==> config.mk <==
export PLATFORM = asap7
export DESIGN_NAME = ps2_keycode_rx
export DESIGN_NICKNAME = d
export VERILOG_FILES = /design/src/rtl/ps2_pkg.sv /design/src/rtl/ps2_sync_edge.sv /design/src/rtl/ps2_keycode_rx.sv
export SDC_FILE = /design/constraint.sdc
export NUM_CORES = 1
export LEC_CHECK = 0
export BUFFER_PORTS_ARGS = -buffer_cell BUFx3_ASAP7_75t_R
export CORE_MARGIN = 2
export CORE_UTILIZATION = 55
export CORNER = BC
export CTS_BUF_LIST = BUFx8_ASAP7_75t_R
export CTS_CLUSTER_SIZE = 25
export DETAILED_ROUTE_END_ITERATION = 7
export PLACE_DENSITY_LB_ADDON = 0.15
export SLEW_MARGIN = 0
export SYNTH_ARGS = -nofsm -noshare
export SYNTH_HDL_FRONTEND = slang
export SYNTH_SLANG_ARGS = --single-unit
==> constraint.sdc <==
# times in ps, capacitances in fF
create_clock -name clk -period 290 [get_ports clk]
set_input_delay 14.5 -clock clk [delete_from_list [all_inputs] [get_ports clk]]
set_output_delay 14.5 -clock clk [all_outputs]
set_load 0.5 [all_outputs]
==> src/rtl/ps2_pkg.sv <==
// Shared types and constants for the PS/2 keycode receiver.
package ps2_pkg;

   localparam int FRAME_DATA_BITS = 8;
   localparam int TIMEOUT_CYC_DEF = 200000;

   typedef enum logic [1:0] {
      ST_IDLE   = 2'd0,
      ST_DATA   = 2'd1,
      ST_PARITY = 2'd2,
      ST_STOP   = 2'd3
   } ps2_state_e;

endpackage

==> src/rtl/ps2_sync_edge.sv <==
// Brings ps2_clk/ps2_data into the clk domain and strobes on PS/2 clock falls.
// Synchronizers reset to 1 (bus idle level) so reset release never looks like an edge.
module ps2_sync_edge #(
   parameter int SYNC_STAGES = 2
) (
   input  logic clk,
   input  logic rst_n,
   input  logic ps2_clk,
   input  logic ps2_data,
   output logic data_sync,
   output logic fall_edge
);

   logic [SYNC_STAGES-1:0] clk_sync_q, clk_sync_d;
   logic [SYNC_STAGES-1:0] dat_sync_q, dat_sync_d;
   logic                   clk_prev_q, clk_prev_d;

   // Shift raw pins into the synchronizer chains; keep last synchronized clock level.
   always_comb begin
      clk_sync_d = {clk_sync_q[SYNC_STAGES-2:0], ps2_clk};
      dat_sync_d = {dat_sync_q[SYNC_STAGES-2:0], ps2_data};
      clk_prev_d = clk_sync_q[SYNC_STAGES-1];
   end

   // Synchronizer and edge-history registers, preset to the idle-high bus level.
   always_ff @(posedge clk or negedge rst_n) begin
      if (!rst_n) begin
         clk_sync_q <= '1;
         dat_sync_q <= '1;
         clk_prev_q <= 1'b1;
      end else begin
         clk_sync_q <= clk_sync_d;
         dat_sync_q <= dat_sync_d;
         clk_prev_q <= clk_prev_d;
      end
   end

   assign fall_edge = clk_prev_q & ~clk_sync_q[SYNC_STAGES-1];
   assign data_sync = dat_sync_q[SYNC_STAGES-1];

endmodule

==> src/rtl/ps2_keycode_rx.sv <==
// PS/2 keyboard frame receiver: start, 8 data bits LSB first, odd parity, stop.
// Keeps the last four scan bytes in keycode (newest in [7:0]).
// Optional macro PS2_PARITY_CHECK_EN: when defined, bad-parity frames are rejected;
// otherwise the parity bit is sampled but only the stop bit decides validity.
module ps2_keycode_rx
   import ps2_pkg::*;
#(
   parameter int TIMEOUT_CYC = TIMEOUT_CYC_DEF,
   parameter int SYNC_STAGES = 2
) (
   input  logic        clk,
   input  logic        rst_n,
   input  logic        ps2_clk,
   input  logic        ps2_data,
   output logic [31:0] keycode,
   output logic        new_byte,
   output logic        frame_err
);

   localparam int TW = (TIMEOUT_CYC > 2) ? $clog2(TIMEOUT_CYC) : 1;
   localparam int BW = $clog2(FRAME_DATA_BITS);
   localparam logic [TW-1:0] TMO_LAST = TW'(TIMEOUT_CYC - 1);
   localparam logic [BW-1:0] BIT_LAST = BW'(FRAME_DATA_BITS - 1);
`ifdef PS2_PARITY_CHECK_EN
   localparam logic PARITY_IGNORE = 1'b0;
`else
   localparam logic PARITY_IGNORE = 1'b1;
`endif

   logic                       data_sync, fall_edge;
   ps2_state_e                 state_q, state_d;
   logic [BW-1:0]              bit_cnt_q, bit_cnt_d;
   logic [FRAME_DATA_BITS-1:0] shreg_q, shreg_d;
   logic                       par_q, par_d;
   logic [TW-1:0]              tmo_q, tmo_d;
   logic [31:0]                keycode_q, keycode_d;
   logic                       new_byte_q, new_byte_d;
   logic                       frame_err_q, frame_err_d;
   logic                       par_ok, frame_ok;

   ps2_sync_edge #(.SYNC_STAGES(SYNC_STAGES)) u_sync (
      .clk       (clk),
      .rst_n     (rst_n),
      .ps2_clk   (ps2_clk),
      .ps2_data  (ps2_data),
      .data_sync (data_sync),
      .fall_edge (fall_edge)
   );

   // Frame FSM, shift register, timeout and output pulse generation.
   always_comb begin
      state_d     = state_q;
      bit_cnt_d   = bit_cnt_q;
      shreg_d     = shreg_q;
      par_d       = par_q;
      keycode_d   = keycode_q;
      new_byte_d  = 1'b0;
      frame_err_d = 1'b0;
      par_ok      = ^{shreg_q, par_q};
      frame_ok    = data_sync & (par_ok | PARITY_IGNORE);

      if (fall_edge || state_q == ST_IDLE) tmo_d = '0;
      else                                 tmo_d = tmo_q + TW'(1);

      if (fall_edge) begin
         unique case (state_q)
            ST_IDLE: begin
               if (!data_sync) begin
                  state_d   = ST_DATA;
                  bit_cnt_d = '0;
                  shreg_d   = '0;
               end
            end
            ST_DATA: begin
               shreg_d   = {data_sync, shreg_q[FRAME_DATA_BITS-1:1]};
               bit_cnt_d = bit_cnt_q + BW'(1);
               if (bit_cnt_q == BIT_LAST) state_d = ST_PARITY;
            end
            ST_PARITY: begin
               par_d   = data_sync;
               state_d = ST_STOP;
            end
            ST_STOP: begin
               state_d = ST_IDLE;
               if (frame_ok) begin
                  keycode_d  = {keycode_q[23:0], shreg_q};
                  new_byte_d = 1'b1;
               end else begin
                  frame_err_d = 1'b1;
               end
            end
            default: state_d = ST_IDLE;
         endcase
      end else if (state_q != ST_IDLE && tmo_q == TMO_LAST) begin
         // A stalled keyboard: drop the partial byte so the next start bit is seen.
         state_d     = ST_IDLE;
         tmo_d       = '0;
         frame_err_d = 1'b1;
      end
   end

   // State and output registers.
   always_ff @(posedge clk or negedge rst_n) begin
      if (!rst_n) begin
         state_q     <= ST_IDLE;
         bit_cnt_q   <= '0;
         shreg_q     <= '0;
         par_q       <= 1'b0;
         tmo_q       <= '0;
         keycode_q   <= '0;
         new_byte_q  <= 1'b0;
         frame_err_q <= 1'b0;
      end else begin
         state_q     <= state_d;
         bit_cnt_q   <= bit_cnt_d;
         shreg_q     <= shreg_d;
         par_q       <= par_d;
         tmo_q       <= tmo_d;
         keycode_q   <= keycode_d;
         new_byte_q  <= new_byte_d;
         frame_err_q <= frame_err_d;
      end
   end

   assign keycode   = keycode_q;
   assign new_byte  = new_byte_q;
   assign frame_err = frame_err_q;

endmodule

==> run_results.csv <==
group,metric,value,unit
worst_setup_path,crit_chain,"OR5x1 > OR4x2 > OR5x1 > XOR2x2 > AND2x4",
finish,area_growth,22.47,%
drt,wire_per_inst,1.568,µm
global_route,grt_overflow,0,
synth,post-synth-top-area-cell,"DFFASRHQNx1",
timing,skew,2.181,ps
cts,cts_made_buffers,9,
synth,synth_cell_type_count,28,
die,rows,33,
timing,timing.hold.ws,7.601,ps
global_route,grt_pass1_vias,2561,
finish,fin_nets,407,
placement,routabilityCongestion,0.5247,
drt,num_vias,2872,
timing,rsz0062_at_grt,"no",
pwr,p_leak,25.98,nW
cts,path_clk_slew,12,ps
drt,drc_errors,0,
die,io_pins,38,
timing,relSlewSlack,47.85,%
placement,dp.cells,451,
timing,hold_viol_final,0,
worst_setup_path,reg2reg_to,"tmo_q[16]",
synth,synth.area.top_cells,"DFFASRHQNx1 (58%), OA21x2 (7.6%), OR2x2 (5.8%)",
cts,cts_buffer_depth,2,
timing,final-setup-viol-count,0,
worst_setup_path,cp.required,316,ps
cts,cts_tree,"done",
drt,drtAntennaViolNets,0,
die,dieArea,171.6,µm²
worst_setup_path,critical_path_class,"reg -> reg",
worst_setup_path,rrSetupSlack,59,ps
finish,multi_input_area,16.08,µm²
pwr,vdd_ir_drop_max,5.444,mV
timing,worstMarginPinSlew,166.9,ps
worst_setup_path,critPathCapture,"tmo_q[16]",
global_route,grt_usage,5.680,%
worst_setup_path,cpPeakStageDelay,54,ps
timing,slew_violations,0,
worst_setup_path,start_kind,"register",
synth,synth_top_area_share,58.26,%
timing,period_minus_slack,231.1,ps
finish,final.fill_count,426,
cts,cts_num_sinks,70,
pwr,power-per-cell-area,22110,mW/mm²
finish,stdcell_count,474,
die,die_w,13.10,µm
die,initial_utilization,56.69,%
placement,port_buffers,37,
synth,ys_warn_count,1,
job,maxCapViolCount,0,
synth,syn_avg_cell_area,0.1593,µm²
drt,wl,743,µm
worst_setup_path,critPathSlowestCell,"DFFASRHQNx1",
cts,cts-root-buf,"BUFx8",
synth,synth_area,45.55,µm²
cts,cts_htree_levels,3,
drt,routed_via_density,6.059,
worst_setup_path,critPathCaptureType,"register",
worst_hold_path,hp-class,"in -> async",
finish,diodes,0,
finish,regArea,26.54,µm²
worst_setup_path,crit_top_cell,"OR5x1",
worst_setup_path,r2r_cells,5,
timing,tns,0,ps
drt,wl_m3,352,µm
placement,dpl.hpwl,542.4,µm
worst_setup_path,rr_startpoint,"tmo_q[0]",
status,status,"finished, final reports clean",
worst_setup_path,critPathLaunch,"tmo_q[0]",
drt,wl_m4,71,µm
cts,cts_setup_buffers,0,
drt,drtIter0Drc,84,
worst_setup_path,crit_arrival,257,ps
global_route,grt_max_degree,71,
timing,clock.fmax,4326,MHz
synth,synth-seq-cells,70,
cts,clkLatencyLatePin,40,ps
drt,wl_m2,293,µm
synth,seq_area_frac_synth,58.26,%
finish,drive_above_1_share,36.52,%
timing,finalCritPeriodShare,79.70,%
drt,drt_first_pass_iters,3,
die,die_y,13.10,µm
die,core_region_area,80.35,µm²
synth,synthCells,286,
global_route,grt_pass1_wl,1.261,mm
worst_setup_path,cp_max_fo,6,
==> flip-flops by register name, indices dropped and copies added, names as in the netlist <==
name / count
u_sync.clk_sync_q: 2
new_byte: 1
u_sync.clk_prev_q: 1
shreg_q: 8
bit_cnt_q: 3
frame_err: 1
state_q: 2
u_sync.dat_sync_q: 2
keycode: 32
tmo_q: 18
==> final cells by class <==
| cell class | instances | share of cell area, % |
|---|---|---|
| clock buffers | 9 | 2.823 |
| repair buffers | 48 | 7.344 |
| flip-flops and latches | 70 | 47.57 |
| inverters | 46 | 3.607 |
| clock inverters | 7 | 0.8887 |
| well taps | 66 | 3.450 |
| tie cells | 70 | 5.489 |
| multi-input cells | 158 | 28.83 |
==> cell usage in the layout (no fill, tap or decap), types with 3 or more instances in the layout <==
cell,n
DFFASRHQNx1,70
TIEHIx1,70
INVx1,47
BUFx3,41
OA21x2,34
OR2x2,30
NAND2x1,19
AND3x1,13
OAI22x1,9
BUFx8,9
OR3x1,7
BUFx2,7
AND2x2,6
OAI21x1,5
AND4x1,4
XOR2x2,4
AO21x1,4
OA211x2,4
NOR2x1,3
OR3x4,3
==> Yosys cell counts <==
cell type	number
AND3x1	13
NAND2x1	19
OAI22x1	9
TIEHIx1	1
OR3x4	3
OR4x2	2
OA211x2	4
OR3x1	7
NOR2x1	3
INVx1	46
OR4x1	1
OR2x2	30
OA21x2	34
OR5x1	2
AND2x2	6
BUFx2	10
AND4x1	4
AOI211x1	1
AO21x1	4
XNOR2x2	1
XOR2x2	4
AND5x1	2
DFFASRHQNx1	70
AOI21x1	2
BUFx6f	1
OR2x4	1
OAI21x1	5
AND2x4	1
==> how the worst min path moves through the flow <==
stage | endpoint | slack (ps) | cells after the start
after floorplan | u_sync.clk_prev_q | -11 | 0
after global routing | u_sync.dat_sync_q[0] | 7 | 4
after detailed placement | u_sync.dat_sync_q[0] | 15 | 1
after global placement | u_sync.dat_sync_q[0] | 15 | 1
final | keycode[29] | 8 | 2
after CTS | keycode[28] | 5 | 1
==> cell families after synthesis <==
family	Yosys count	share of synthesized area, %
AOI/OAI and AO/OA	59	14.47
xor gates and xnor gates	5	1.761
buffers and inverters	57	6.338
DFF	70	58.26
other	1	0.09603
and+or+nand+nor	94	19.08
==> layer usage <==
metal | global-route usage [%] | up-vias | share of wire (%)
M3 | 10.51 | 154 | 47
M1 | - | 1089 | -
M2 | 13.88 | 1592 | 39
M6 | 0 | 0 | 0
M4 | 1.792 | 35 | 9.6
M7 | 0 | - | 0
M5 | 1.837 | 2 | 3.2
==> per-stage QoR <==
stage                     util [%]  setup slack [ps]  cell area [µm²]  power [mW]
final                        69.42             58.86            55.78       1.234
after CTS                    69.33             59.04            55.71       1.243
after global placement       66.21             64.25            53.20      0.9455
after global routing         69.42             54.93            55.78       1.284
after detailed placement     66.21             62.28            53.20      0.9536
after floorplan                  -             53.27            48.57      0.7866
==> report_power, final <==
| group | internal, mW | switching, mW | leakage (nW) |
|---|---|---|---|
| clock network | 0.151 | 0.139 | 1.70 |
| registers | 0.447 | 0.0625 | 7.55 |
| logic | 0.243 | 0.191 | 16.7 |
| total | 0.841 | 0.393 | 26.0 |
==> worst max-delay path: cells and delay by family (launching register included) <==
family | cells | cell delay, ps
DFF | 1 | 54
and+or+nand+nor | 4 | 134
xor gates and xnor gates | 1 | 29
==> timing repair <==
action | in CTS | in global routing
resized for setup | 0 | 0
hold buffers | 6 | 1
endpoints found under the setup margin | 0 | 0
endpoints found under the hold margin | 2 | 2
Note: power is estimated with default switching activity, not from simulation.
